[config.mk]
export PLATFORM = ihp-sg13g2
export DESIGN_NAME = uart_tx_buffer_flat
export DESIGN_NICKNAME = d
export VERILOG_FILES = /design/src/rtl/uart_pkg.sv /design/src/rtl/uart_tx_buffer_if.sv /design/src/rtl/uart_sync_fifo.sv /design/src/rtl/uart_tx_buffer.sv /design/src/flat_wrapper.sv
export SDC_FILE = /design/constraint.sdc
export NUM_CORES = 1
export LEC_CHECK = 0
export BUFFER_PORTS_ARGS = -buffer_cell sg13g2_buf_2
export CORE_ASPECT_RATIO = 0.7
export CORE_UTILIZATION = 55
export DETAILED_ROUTE_END_ITERATION = 7
export PLACE_DENSITY = 0.78
export SYNTH_ARGS = -nofsm -noshare
export SYNTH_HDL_FRONTEND = slang
export SYNTH_SLANG_ARGS = --single-unit
[constraint.sdc]
create_clock -name clk_i -period 1.1 [get_ports clk_i]
set_input_delay 0.22 -clock clk_i [delete_from_list [all_inputs] [get_ports clk_i]]
set_output_delay 0.22 -clock clk_i [all_outputs]
set_load 0.02 [all_outputs]
[src/rtl/uart_pkg.sv]
// Shared UART definitions: default character width, transmit FSM encoding and
// controller configuration field widths, reused by tx- and rx-side buffering.
package uart_pkg;

   localparam int unsigned MAX_UART_DATA_W = 8;

   typedef enum logic [1:0] {
      IDLE      = 2'd0,
      LAUNCH    = 2'd1,
      WAIT_DONE = 2'd2
   } tx_state_e;

   localparam int unsigned CONF_BAUD_DIV_W = 16;
   localparam int unsigned CONF_DATA_LEN_W = 2;
   localparam int unsigned CONF_PARITY_W   = 2;
   localparam int unsigned CONF_STOP_W     = 1;

endpackage

[src/rtl/uart_tx_buffer_if.sv]
// Producer write port and controller Tx command handshake of uart_tx_buffer.
interface uart_tx_buffer_if #(
   parameter int unsigned DATA_W = 8
);

   logic              wr_valid;
   logic [DATA_W-1:0] wr_data;
   logic              wr_ready;
   logic              tx_start;
   logic [DATA_W-1:0] tx_data;
   logic              tx_busy;
   logic              tx_done;

   modport slave (
      input  wr_valid, wr_data, tx_busy, tx_done,
      output wr_ready, tx_start, tx_data
   );

   modport master (
      output wr_valid, wr_data, tx_busy, tx_done,
      input  wr_ready, tx_start, tx_data
   );

endinterface

[src/rtl/uart_sync_fifo.sv]
// Synchronous FIFO with registered read data, separate level counter and a
// single-cycle flush that outranks a simultaneous push.
module uart_sync_fifo #(
   parameter  int unsigned WIDTH      = 8,
   parameter  int unsigned DEPTH      = 16,
   localparam int unsigned AddrWidth  = $clog2(DEPTH),
   localparam int unsigned LevelWidth = AddrWidth + 1
) (
   input  logic                  clk_i,
   input  logic                  rst_i,
   input  logic                  push_i,
   input  logic [WIDTH-1:0]      push_data_i,
   input  logic                  pop_i,
   input  logic                  flush_i,
   output logic [WIDTH-1:0]      rd_data_o,
   output logic [LevelWidth-1:0] level_o,
   output logic                  empty_o,
   output logic                  full_o
);

   logic [WIDTH-1:0]      mem [DEPTH];
   logic [AddrWidth-1:0]  wr_ptr_q;
   logic [AddrWidth-1:0]  rd_ptr_q;
   logic [LevelWidth-1:0] level_q;
   logic                  do_push;
   logic                  do_pop;

   assign level_o = level_q;
   assign empty_o = (level_q == '0);
   assign full_o  = (level_q == LevelWidth'(DEPTH));
   assign do_push = push_i && !full_o && !flush_i;
   assign do_pop  = pop_i && !empty_o;

   always_ff @(posedge clk_i) begin
      if (do_push) begin
         mem[wr_ptr_q] <= push_data_i;
      end
   end

   always_ff @(posedge clk_i) begin
      if (rst_i) begin
         wr_ptr_q  <= '0;
         rd_ptr_q  <= '0;
         level_q   <= '0;
         rd_data_o <= '0;
      end else begin
         if (do_pop) begin
            rd_data_o <= mem[rd_ptr_q];
            rd_ptr_q  <= rd_ptr_q + 1'b1;
         end
         // a pop coinciding with flush still delivers its data; the pointer reset wins
         if (flush_i) begin
            wr_ptr_q <= '0;
            rd_ptr_q <= '0;
            level_q  <= '0;
         end else begin
            if (do_push) begin
               wr_ptr_q <= wr_ptr_q + 1'b1;
            end
            case ({do_push, do_pop})
               2'b10:   level_q <= level_q + 1'b1;
               2'b01:   level_q <= level_q - 1'b1;
               default: level_q <= level_q;
            endcase
         end
      end
   end

endmodule

[src/rtl/uart_tx_buffer.sv]
// Transmit front end: buffers producer characters and launches them one at a
// time into uart_controller via tx_start/tx_busy/tx_done.
module uart_tx_buffer #(
   parameter  int unsigned MAX_UART_DATA_W = uart_pkg::MAX_UART_DATA_W,
   parameter  int unsigned FIFO_DEPTH      = 16,
   localparam int unsigned LevelWidth      = $clog2(FIFO_DEPTH) + 1
) (
   input  logic                  clk_i,
   input  logic                  rst_i,
   input  logic                  flush_i,
   input  logic                  tx_en_i,
   uart_tx_buffer_if.slave       bus,
   output logic [LevelWidth-1:0] fifo_level_o,
   output logic                  fifo_empty_o,
   output logic                  fifo_full_o,
   output logic                  idle_o
);

   import uart_pkg::*;

   tx_state_e                  state_q;
   tx_state_e                  state_d;
   logic                       hold_valid_q;
   logic                       hold_valid_d;
   logic                       pop;
   logic                       tx_start;
   logic [MAX_UART_DATA_W-1:0] fifo_rd_data;

   // The FIFO's registered read port is the holding register's data: it only
   // changes on a pop, and pops happen only while nothing is held.
   uart_sync_fifo #(
      .WIDTH (MAX_UART_DATA_W),
      .DEPTH (FIFO_DEPTH)
   ) u_fifo (
      .clk_i       (clk_i),
      .rst_i       (rst_i),
      .push_i      (bus.wr_valid),
      .push_data_i (bus.wr_data),
      .pop_i       (pop),
      .flush_i     (flush_i),
      .rd_data_o   (fifo_rd_data),
      .level_o     (fifo_level_o),
      .empty_o     (fifo_empty_o),
      .full_o      (fifo_full_o)
   );

   assign bus.wr_ready = !fifo_full_o;
   assign bus.tx_data  = fifo_rd_data;
   assign bus.tx_start = tx_start;
   assign idle_o       = fifo_empty_o && !hold_valid_q && (state_q == IDLE);

   always_ff @(posedge clk_i) begin
      if (rst_i) begin
         state_q      <= IDLE;
         hold_valid_q <= 1'b0;
      end else begin
         state_q      <= state_d;
         hold_valid_q <= hold_valid_d;
      end
   end

   always_comb begin
      state_d      = state_q;
      hold_valid_d = hold_valid_q;
      pop          = 1'b0;
      tx_start     = 1'b0;
      case (state_q)
         IDLE: begin
            if (tx_en_i && !bus.tx_busy && (hold_valid_q || !fifo_empty_o)) begin
               if (!hold_valid_q) begin
                  pop          = 1'b1;
                  hold_valid_d = 1'b1;
               end
               state_d = LAUNCH;
            end
         end
         LAUNCH: begin
            tx_start = 1'b1;
            if (bus.tx_busy) begin
               state_d = WAIT_DONE;
            end else if (!tx_en_i) begin
               state_d = IDLE;
            end
         end
         WAIT_DONE: begin
            if (bus.tx_done) begin
               hold_valid_d = 1'b0;
               state_d      = IDLE;
               if (tx_en_i && !fifo_empty_o) begin
                  pop          = 1'b1;
                  hold_valid_d = 1'b1;
                  state_d      = LAUNCH;
               end
            end
         end
         default: state_d = IDLE;
      endcase
   end

endmodule

[src/flat_wrapper.sv]
// flat-port wrapper written by rule: the top's interface ports become plain ports
module uart_tx_buffer_flat import uart_pkg::*;
#(
   parameter  int unsigned MAX_UART_DATA_W = uart_pkg::MAX_UART_DATA_W,
   parameter  int unsigned FIFO_DEPTH      = 16,
   localparam int unsigned LevelWidth      = $clog2(FIFO_DEPTH) + 1
)
  (clk_i, rst_i, flush_i, tx_en_i, fifo_level_o, fifo_empty_o, fifo_full_o, idle_o, bus_wr_valid, bus_wr_data, bus_tx_busy, bus_tx_done, bus_wr_ready, bus_tx_start, bus_tx_data);
  uart_tx_buffer_if #(.DATA_W(8)) bus_i ();
  input  logic clk_i;
  input  logic rst_i;
  input  logic flush_i;
  input  logic tx_en_i;
  output logic [LevelWidth-1:0] fifo_level_o;
  output logic fifo_empty_o;
  output logic fifo_full_o;
  output logic idle_o;
  input wire logic [$bits(bus_i.wr_valid)-1:0] bus_wr_valid;
  input wire logic [$bits(bus_i.wr_data)-1:0] bus_wr_data;
  input wire logic [$bits(bus_i.tx_busy)-1:0] bus_tx_busy;
  input wire logic [$bits(bus_i.tx_done)-1:0] bus_tx_done;
  output wire logic [$bits(bus_i.wr_ready)-1:0] bus_wr_ready;
  output wire logic [$bits(bus_i.tx_start)-1:0] bus_tx_start;
  output wire logic [$bits(bus_i.tx_data)-1:0] bus_tx_data;
  assign bus_i.wr_valid = bus_wr_valid;
  assign bus_i.wr_data = bus_wr_data;
  assign bus_i.tx_busy = bus_tx_busy;
  assign bus_i.tx_done = bus_tx_done;
  assign bus_wr_ready = bus_i.wr_ready;
  assign bus_tx_start = bus_i.tx_start;
  assign bus_tx_data = bus_i.tx_data;
  uart_tx_buffer #(.MAX_UART_DATA_W(MAX_UART_DATA_W), .FIFO_DEPTH(FIFO_DEPTH)) u_core (.clk_i(clk_i), .rst_i(rst_i), .flush_i(flush_i), .tx_en_i(tx_en_i), .bus(bus_i), .fifo_level_o(fifo_level_o), .fifo_empty_o(fifo_empty_o), .fifo_full_o(fifo_full_o), .idle_o(idle_o));
endmodule
# Yosys cells after proc, flatten, opt, wreduce, memory -nomap -nowiden
# Memories as Yosys holds them, arrays and structs flattened. A register that Yosys moved wholly into a read port is not among the register bits.
# Cells that the tools add are included.
[op_classes]
n_addsub = 4
eq_ne = 8
mux = 18
reduce_logical = 21
[ops]
columns = ["op", "n"]
rows = [
  ["1-bit 2-to-1 mux", 10],
  ["5-bit case mux with 2 select lines", 1],
  ["4-bit by 1-bit adder with 4-bit output, second input constant", 2],
  ["1-bit logical AND", 8],
  ["2-bit 2-to-1 mux", 4],
  ["2-bit case mux with 3 select lines", 1],
  ["3-bit AND reduction", 2],
  ["5-bit by 1-bit adder with 5-bit output, second input constant", 1],
  ["5-bit == test, second input constant", 1],
  ["1-bit logical NOT", 5],
  ["5-bit logical NOT", 1],
  ["5-bit by 1-bit subtractor with 5-bit output, second input constant", 1],
  ["2-bit by 1-bit == test with 1-bit output, second input constant", 2],
  ["2-bit == test, second input constant", 2],
  ["2-bit != test, second input constant", 2],
  ["1-bit case mux with 2 select lines", 2],
  ["2-bit nonzero test", 2],
  ["3-bit != test, second input constant", 1],
  ["2-bit logical NOT", 1],
  ["2-bit OR reduction", 1],
  ["1-bit logical OR", 1],
]
[totals]
register_bits = 16
ramBits = 128
inputBits = 15
wordCells = 57
memories = 1
[memory_table]
columns = ["name", "words", "width", "rd", "rd_ports_with_merged_regs", "write_ports", "line_no", "text"]
rows = [
  ["u_core.u_fifo.mem", 16, 8, 1, 1, 1, "uart_sync_fifo.sv:21", "logic [WIDTH-1:0] mem [DEPTH];"],
]

# Depth between registers and ports, before layout
# Gate-level depths: netlist (run 1).
[logic_depth]
depth_word = 9
depth_mapped = 8

# Modules after synthesis
# From an unflattened synthesis (run 1), not the netlist that was laid out.
[hier_totals]
hier_cells = 519
hier_area_um2 = 13604.3
[by_module_without_submodules]
columns = ["mod", "n_inst", "cells_each", "area_per_inst_um2", "seq_area_each_um2"]
rows = [
  ["uart_sync_fifo", 1, 493, 13254.2, 7299.3],
  ["uart_tx_buffer", 1, 26, 350.1, 147.0],
]

# Worst setup path before layout (run 1)
# No wires, ideal clock.
[synth_path]
kind = "register -> register"
from = "reg u_core.u_fifo.level_q[0] (netlist: u_core.u_fifo.level_o[0])"
to = "mem u_core.u_fifo.mem[14][0]"
setup_time_ns = 0.122
arrival_time_ns = 1.256
required_time_ns = 0.978
path_slack_ns = -0.278
path_stages_with_launch = 9
path_buffers = 2
path_cell_list = "dfrbpq_1 > buf_4 > nor4_2 > and2_1 > inv_2 > and3_1 > nand2b_1 > buf_8 > mux2_1"
[synth_via]
elab_chain_cells = 6
[synth_rtl]
columns = ["item", "line_no", "text"]
rows = [
  ["from (decl)", "uart_sync_fifo.sv:24", "logic [LevelWidth-1:0] level_q;"],
  ["from (signal assigned)", "uart_sync_fifo.sv:61", "2'b10: level_q <= level_q + 1'b1;"],
  ["from (signal assigned)", "uart_sync_fifo.sv:62", "2'b01: level_q <= level_q - 1'b1;"],
  ["from (signal assigned)", "uart_sync_fifo.sv:63", "default: level_q <= level_q;"],
  ["5-bit == test", "uart_sync_fifo.sv:30", "assign full_o = (level_q == LevelWidth'(DEPTH));"],
  ["net fifo_full_o", "flat_wrapper.sv:16", "output logic fifo_full_o;"],
  ["1-bit logical NOT", "-", ""],
  ["net bus_wr_ready", "flat_wrapper.sv:22", "output wire logic [$bits(bus_i.wr_ready)-1:0] bus_wr_ready;"],
  ["1-bit logical AND (2 in series)", "uart_sync_fifo.sv:31", "assign do_push = push_i && !full_o && !flush_i;"],
  ["1-bit 2-to-1 mux", "uart_sync_fifo.sv:35", "if (do_push) begin"],
  ["1-bit 2-to-1 mux (not written as such)", "uart_sync_fifo.sv:36", "mem[wr_ptr_q] <= push_data_i;"],
  ["to (decl)", "uart_sync_fifo.sv:21", ""],
]
# The timed path passes the listed nets, and every way through them passes these cells.

# Final worst setup path (run 1)
[layout_path]
from = "reg u_core.u_fifo.level_q[0] (netlist: u_core.u_fifo.level_o[0])"
to = "out idle_o"
[layout_via]
elab_chain_cells = 3
[layout_rtl]
columns = ["item", "line_no", "text"]
rows = [
  ["5-bit logical NOT", "uart_sync_fifo.sv:29", "assign empty_o = (level_q == '0);"],
  ["1-bit logical AND (2 in series)", "uart_tx_buffer.sv:50", "assign idle_o = fifo_empty_o && !hold_valid_q && (state_q == IDLE);"],
  ["to (decl)", "flat_wrapper.sv:17", "output logic idle_o;"],
]
# Every way passes these cells.

==> results of run 1 <==
## per-layer routing
metal | GRT usage [%] | share of wire [%] | vias to the layer above
Metal4 | 0.137 | 2.8 | 2
Metal2 | 23.6 | 54 | 2290
Metal3 | 14.7 | 43 | 118
Metal1 | - | - | 2556
Metal5 | 0 | 0.0079 | -
## cells in the mapped netlist, types with 7 or more instances
cell and n:
dfrbpq_1 152, mux2_1 128, mux4_1 33, buf_1 30, nor2_1 27, nand3_1 26
nand2_1 19, a21oi_1 16, nor2b_1 15, buf_2 11, nand2b_1 10, a22oi_1 8
buf_8 8, buf_4 7, inv_1 7
## cells by family after synthesis
| logic type | count (synthesis) |
|---|---|
| xor+xnor | 9 |
| compound gates | 35 |
| buf+inv | 64 |
| mux | 161 |
| flops | 152 |
| other cells | 1 |
| simple gates | 117 |
## timing repair
| action | 4_1_cts | 5_1_grt |
|---|---|---|
| hold endpoints to repair | 0 | 0 |
| setup endpoints to repair | 151 | 156 |
| hold buffers | 0 | 0 |
| pin swaps | 16 | 8 |
| gates resized for setup | 53 | 37 |
| setup buffers | 17 | 20 |
## registers in the layout (all words and copies together) (netlist names)
signal / count
u_core.u_fifo.mem: 128
u_core.u_fifo.rd_data_o: 8
u_core.u_fifo.level_o: 5
u_core.u_fifo.rd_ptr_q: 4
u_core.u_fifo.wr_ptr_q: 4
u_core.state_q: 2
u_core.hold_valid_q: 1
## worst max-delay path, delay by kind of cell (launching register included)
kind                   cells  cell delay (ns)
AND/OR/NAND/NOR            3             0.35
flip-flops                 1             0.19
buffers and inverters      2             0.26
## power by group through the flow
stage / clock network (µW) / registers (µW) / logic, µW
finish: 6220 / 7760 / 553
detailed placement: 0 / 7810 / 485
floorplan: 0 / 7790 / 358
global placement: 0 / 7800 / 473
global route: 6520 / 7760 / 603
CTS: 6250 / 7760 / 514
## layout make-up
type                       instances  area, µm²  area share (%)
multi-input combinational        322       5250            29.9
sequential                       152       7460            42.5
timing repair buffer             163       2130            12.1
clock buffer                      50       1510            8.61
clock inverter                     8       43.5           0.248
tie                              152       1100            6.29
inverter                           8       50.8           0.290
## worst min-delay path by stage
stage,slack (ns),startpoint,end
floorplan,0.30,u_core.u_fifo.mem[10][3]$_DFFE_PP_,u_core.u_fifo.mem[10][3]$_DFFE_PP_
global placement,0.31,u_core.u_fifo.mem[14][1]$_DFFE_PP_,u_core.u_fifo.mem[14][1]$_DFFE_PP_
detailed placement,0.31,u_core.u_fifo.mem[4][4]$_DFFE_PP_,u_core.u_fifo.mem[4][4]$_DFFE_PP_
CTS,0.04,rst_i,u_core.u_fifo.rd_data_o[1]$_SDFFE_PP0P_
global route,0.04,rst_i,u_core.u_fifo.rd_data_o[1]$_SDFFE_PP0P_
finish,0.07,rst_i,u_core.u_fifo.rd_data_o[1]$_SDFFE_PP0P_
## per-stage QoR
stage | setup TNS (ns) | setup WS [ns] | total power, µW | utilization [%] | instance area, µm²
floorplan | -20.19 | -0.190 | 8150 | - | 14400
global placement | -16.46 | -0.160 | 8280 | 66.2 | 15300
detailed placement | -19.80 | -0.200 | 8300 | 66.2 | 15300
CTS | -16.62 | -0.264 | 14500 | 74.8 | 17300
global route | -38.88 | -0.408 | 14900 | 76.1 | 17500
finish | -23.77 | -0.279 | 14500 | 76.1 | 17500
==> out/metrics.yaml, run 1 <==
outcome: "complete, but fails checks"
violations: "fanout limit, setup timing"
postRouteAntennaNets: 0
drive_gt1_share_pct: 22.8
drc: 0
routed_wl_mm: 25.4
synth_mux_area_share_pct: 27.1
route.metal4.wl_um: 717
core_area_um2: 23100
finalSetupViolCount: 151
p_switching_uw: 2220
fin_skew_ns: 0.00594
viasPerCell: 5.81
leakagePower_uw: 0.507
power.internal_uw: 12300
worst_slew_pin_slew_ns: 0.217
cp-endpoint: "idle_o"
p_sw_share_pct: 15.3
clock-root-buffer: "buf_8"
rsz0062_at_grt: "yes"
clk_latency_ns: 0.36
holdWs_ns: 0.0672
place.gp.congestion: 0.436
synth_comb_area_leader: "multiplexers"
ys_types: 31
grt_pass1_vias: 5312
rr_startpoint: "u_core.u_fifo.level_o[0]$_SDFFE_PP0P_"
grt_pass1_wl_mm: 38.2
end_kind: "output port"
num_rows: 33
powerDensity_nw_per_um2: 828
drv_slew: 0
drt_iter0_markers: 306
htreeDepth: 5
die_h_um: 165
start_util_pct: 57.3
cp-start-kind: "register"
hpwl_mm: 17.6
ys_seq_area_share_pct: 56.4
grt_antenna_before_repair: 0
finalHoldViolations: 0
fill_cells: 825
synth.avg_cell_area_um2: 24.5
antenna_cells: 0
slowest_delay_ns: 0.19
p_clk_share_pct: 42.8
final_common_cell: "tiehi"
fmax_mhz: 725
die-area_um2: 36200
syn_area_um2: 13200
drv_fanout: 1
area_delta_synth_final_pct: 33.0
route.vias.total: 4966
clk_pin_slew_ns: 0.03
wl_metal2_mm: 13.8
cts_buffers: 49
drt_pass1_iterations: 5
fin_nets: 863
layout_min_cycle_time_ns: 1.38
ys_warn_count: 1
slew_headroom_pct: 91.3
synth.largest_area_cell: "dfrbpq_1"
yosys.area.top_type_share_pct: 56.4
cts_tree: "done"
whs_path_depth: 2
grt_max_degree: 17
cp_cell_sequence: "nor4_2 -> buf_2 -> nand2_2 -> nor4_2 -> buf_2"
post_drt_wl_per_cell_um: 29.7
reg2reg_slack_ns: -0.24
ctsLongestPathBuffers: 3
crit_slowest_cell: "dfrbpq_2"
port_buffers: 32
drv_cap: 0
io_pins: 33
hp-class: "in2reg"
pwr-share-comb_pct: 3.8
yosys.area_share.simple_pct: 7.73
worstPathMaxFanout: 4
critPathRequiredTime_ns: 0.88
ys_ff_latch: 152
synthTopCellsByArea: "dfrbpq_1, mux2_1, mux4_1, nand3_1, buf_1"
fin_ws_ns: -0.279
synth-compound-area-share_pct: 2.73
worstSetupStartpoint: "u_core.u_fifo.level_o[0]$_SDFFE_PP0P_"
ir_drop_mv: 10.1
r2r_end: "u_core.u_fifo.mem[12][1]$_DFFE_PP_"
fin_cells: 855
cts.sinks: 152
routed-wl-metal3_mm: 10.9
p_seq_share_pct: 53.4
postSynthCellCount: 539
arrival_ns: 1.16
layout_common_cells: "tiehi, dfrbpq_1, mux2_1"
yosys.area_share.xor_xnor_pct: 0.990
grt_remaining_overflow: 0
die_w_um: 220
synth-main-ff-cell: "dfrbpq_1"
taps: 0
grt_usage_pct: 9.34
min_period_over_period_pct: 125
crit_type: "reg2out"
place_inst: 774
reg2regPathDepth: 9
No activity file was read; power rests on OpenSTA's default activity.
==> inputs of run 2 (changes only) <==
- CORE_UTILIZATION: 55 -> 56
- CTS_BUF_LIST: not set -> sg13g2_buf_4 sg13g2_buf_8
- PLACE_DENSITY: 0.78 -> 0.8
==> run 2 against run 1 <==
Effect of this change:
- the flow still finishes with violations (fanout limit, setup timing)
- register-to-register slack worse by 0.06 ns
- first-iteration DRC count decreased by 7.5%
- maximum frequency is 1.5% lower
- setup slack lost 0.021 ns
- sequential cell count stayed put
- largest cell class unchanged
- highest routed layer unchanged
==> out/metrics.yaml, run 2 (synthesized netlist as in run 1, its figures left out) <==
outcome: "complete, but fails checks"  # unchanged
violations: "fanout limit, setup timing"  # unchanged
whs_path_depth: 2  # unchanged
postRouteAntennaNets: 0  # unchanged
ctsLongestPathBuffers: 3  # unchanged
fin_tns_setup_ns: -28.47  # was -23.77 ns
worstPathMaxFanout: 8  # was 4
grt_max_degree: 17  # unchanged
reg2regPathDepth: 10  # was 9
htreeDepth: 5  # unchanged
clk_pin_slew_ns: 0.03  # about the same
die_w_um: 218  # was 220 µm
finalSetupViolCount: 155  # was 151
grt_pass1_vias: 5354  # was 5312
fill_cells: 845  # was 825
ir_drop_mv: 7.45  # was 10.1 mV
cts_buffers: 49  # unchanged
worstSetupStartpoint: "u_core.u_fifo.level_o[0]$_SDFFE_PP0P_"  # unchanged
rr_startpoint: "u_core.u_fifo.level_o[0]$_SDFFE_PP0P_"  # unchanged
postLayoutCoreUtil_pct: 75.2  # was 76.1%
clk_latency_ns: 0.31  # was 0.36 ns
drive_gt1_share_pct: 22.7  # was 22.8%
cp_cell_sequence: "nor4_2 -> buf_1 -> and2_2 -> inv_4 -> buf_1 -> nand3b_1 -> buf_2 -> or2_1 -> buf_8 -> mux2_1"  # was nor4_2 -> buf_2 -> nand2_2 -> nor4_2 -> buf_2
fin_ws_ns: -0.300  # was -0.279 ns
powerDensity_nw_per_um2: 777  # was 828 nW/µm²
route.vias.total: 4911  # was 4966
reg2reg_slack_ns: -0.30  # was -0.24 ns
clock-root-buffer: "buf_8"  # unchanged
num_rows: 33  # unchanged
taps: 0  # unchanged
cts.sinks: 152  # unchanged
end_kind: "register"  # was output port
drv_cap: 0  # unchanged
top_register: "u_core.u_fifo.mem"  # unchanged
r2r_end: "u_core.u_fifo.mem[12][0]$_DFFE_PP_"  # was u_core.u_fifo.mem[12][1]$_DFFE_PP_
pre_cts_slack_ns: -0.197  # was -0.200 ns
drc: 0  # unchanged
postPlaceCellArea_um2: 15200  # was 15300 µm²
start_util_pct: 57.9  # was 57.3%
fin_nets: 853  # was 863
min_from: "rst_i"  # unchanged
drt_pass1_iterations: 4  # was 5
place_inst: 767  # was 774
layout_common_cells: "tiehi, dfrbpq_1, mux2_1"  # unchanged
slew_headroom_pct: 89.0  # was 91.3%
post_drt_wl_per_cell_um: 30.1  # was 29.7 µm
layout_min_cycle_time_ns: 1.40  # was 1.38 ns
die_h_um: 163  # was 165 µm
final_common_cell: "tiehi"  # unchanged
rsz0062_at_grt: "yes"  # unchanged
antenna_cells: 0  # unchanged
area_delta_synth_final_pct: 30.0  # was 33.0%
grt_pass1_wl_mm: 38.6  # was 38.2 mm
hpwl_mm: 17.9  # was 17.6 mm
drv_fanout: 1  # unchanged
min_period_over_period_pct: 127  # was 125%
finalHoldViolations: 0  # unchanged
leakagePower_uw: 0.504  # was 0.507 µW
routed_wl_mm: 25.4  # about the same
fmax_mhz: 714  # was 725 MHz
critPathRequiredTime_ns: 1.28  # was 0.88 ns
worst_slew_pin_slew_ns: 0.276  # was 0.217 ns
place.gp.congestion: 0.442  # was 0.436
io_pins: 33  # unchanged
largest_reg_flops: 128  # unchanged
path_common_cell: "buf_1"
fin_skew_ns: 0.0102  # was 0.00594 ns
seqCellArea_um2: 7450  # was 7460 µm²
cts_tree: "done"  # unchanged
crit_slowest_cell: "nor4_2"  # was dfrbpq_2
drv_slew: 0  # unchanged
grt_usage_pct: 9.56  # was 9.34%
slowest_delay_ns: 0.19  # about the same
port_buffers: 32  # unchanged
die-area_um2: 35700  # was 36200 µm²
arrival_ns: 1.58  # was 1.16 ns
cp-start-kind: "register"  # unchanged
multi_input_area_um2: 5260  # was 5250 µm²
core_area_um2: 22800  # was 23100 µm²
fin_area_um2: 17200  # was 17500 µm²
hp-class: "in2reg"  # unchanged
min_delay_worst_endpoint: "u_core.u_fifo.rd_data_o[2]$_SDFFE_PP0P_"  # was u_core.u_fifo.rd_data_o[1]$_SDFFE_PP0P_
drt_iter0_markers: 283  # was 306
grt_remaining_overflow: 0  # unchanged
fin_cells: 845  # was 855
viasPerCell: 5.81  # about the same
grt_antenna_before_repair: 0  # unchanged
crit_type: "reg2reg"  # was reg2out
## run 2: cell count changes in the layout (fill, tap and decap cells not counted), moves of 2 or more
cell and delta:
buf_1 -8, buf_16 -13, buf_2 -2, buf_4 +2
buf_8 +10, dfrbpq_1 +2, dfrbpq_2 -2
## run 2: metal layers
| metal | vias to the layer above | track usage (%) | routed length (µm) |
|---|---|---|---|
| Metal5 | - | 0 | 30 |
| Metal4 | 2 | 0.140 | 721 |
| Metal1 | 2527 | - | - |
| Metal3 | 116 | 14.6 | 10600 |
| Metal2 | 2266 | 24.8 | 14100 |
## run 2: worst max path at each step
| stage | endpoint | slack (ns) |
|---|---|---|
| after floorplan | u_core.u_fifo.mem[14][0]$_DFFE_PP_ | -0.19 |
| after global placement | u_core.u_fifo.mem[4][2]$_DFFE_PP_ | -0.16 |
| after detailed placement | u_core.u_fifo.rd_ptr_q[0]$_SDFFE_PP0P_ | -0.20 |
| after CTS | idle_o | -0.30 |
| after global routing | u_core.u_fifo.mem[12][0]$_DFFE_PP_ | -0.37 |
| final | u_core.u_fifo.mem[12][0]$_DFFE_PP_ | -0.30 |
## run 2: what timing repair did
item                                    in CTS  in global routing
gates resized for setup                     59                 32
endpoints found under the setup margin     155                155
hold buffers                                 0                  0
pin swaps                                   17                  9
setup buffers                               18                  4
## run 2: area by class of cell
cell class              count  area share, %
tie cells                 152           6.43
inverters                   8          0.317
clock inverters             9          0.285
repair buffers            153           12.1
multi-input cells         322           30.7
clock buffers              49           6.74
flip-flops and latches    152           43.4
## run 2: critical path: cells and delay by family, from the launching register on
family | cells | cell delay (ns)
simple gates | 4 | 0.49
flops | 1 | 0.18
mux | 1 | 0.16
buf+inv | 5 | 0.45
## run 2: where the power goes
part	switching, µW	internal (µW)	total [µW]
clock network	1720	3280	5000
registers	60.9	7690	7760
logic	292	282	574
total	2070	11300	13300
## run 2: per-stage QoR
step	hold WS (ns)	power, µW
finish	0.0970	13300
global route	0.0824	13700
global placement	0.299	8290
CTS	0.0790	13300
floorplan	0.299	8150
detailed placement	0.298	8310
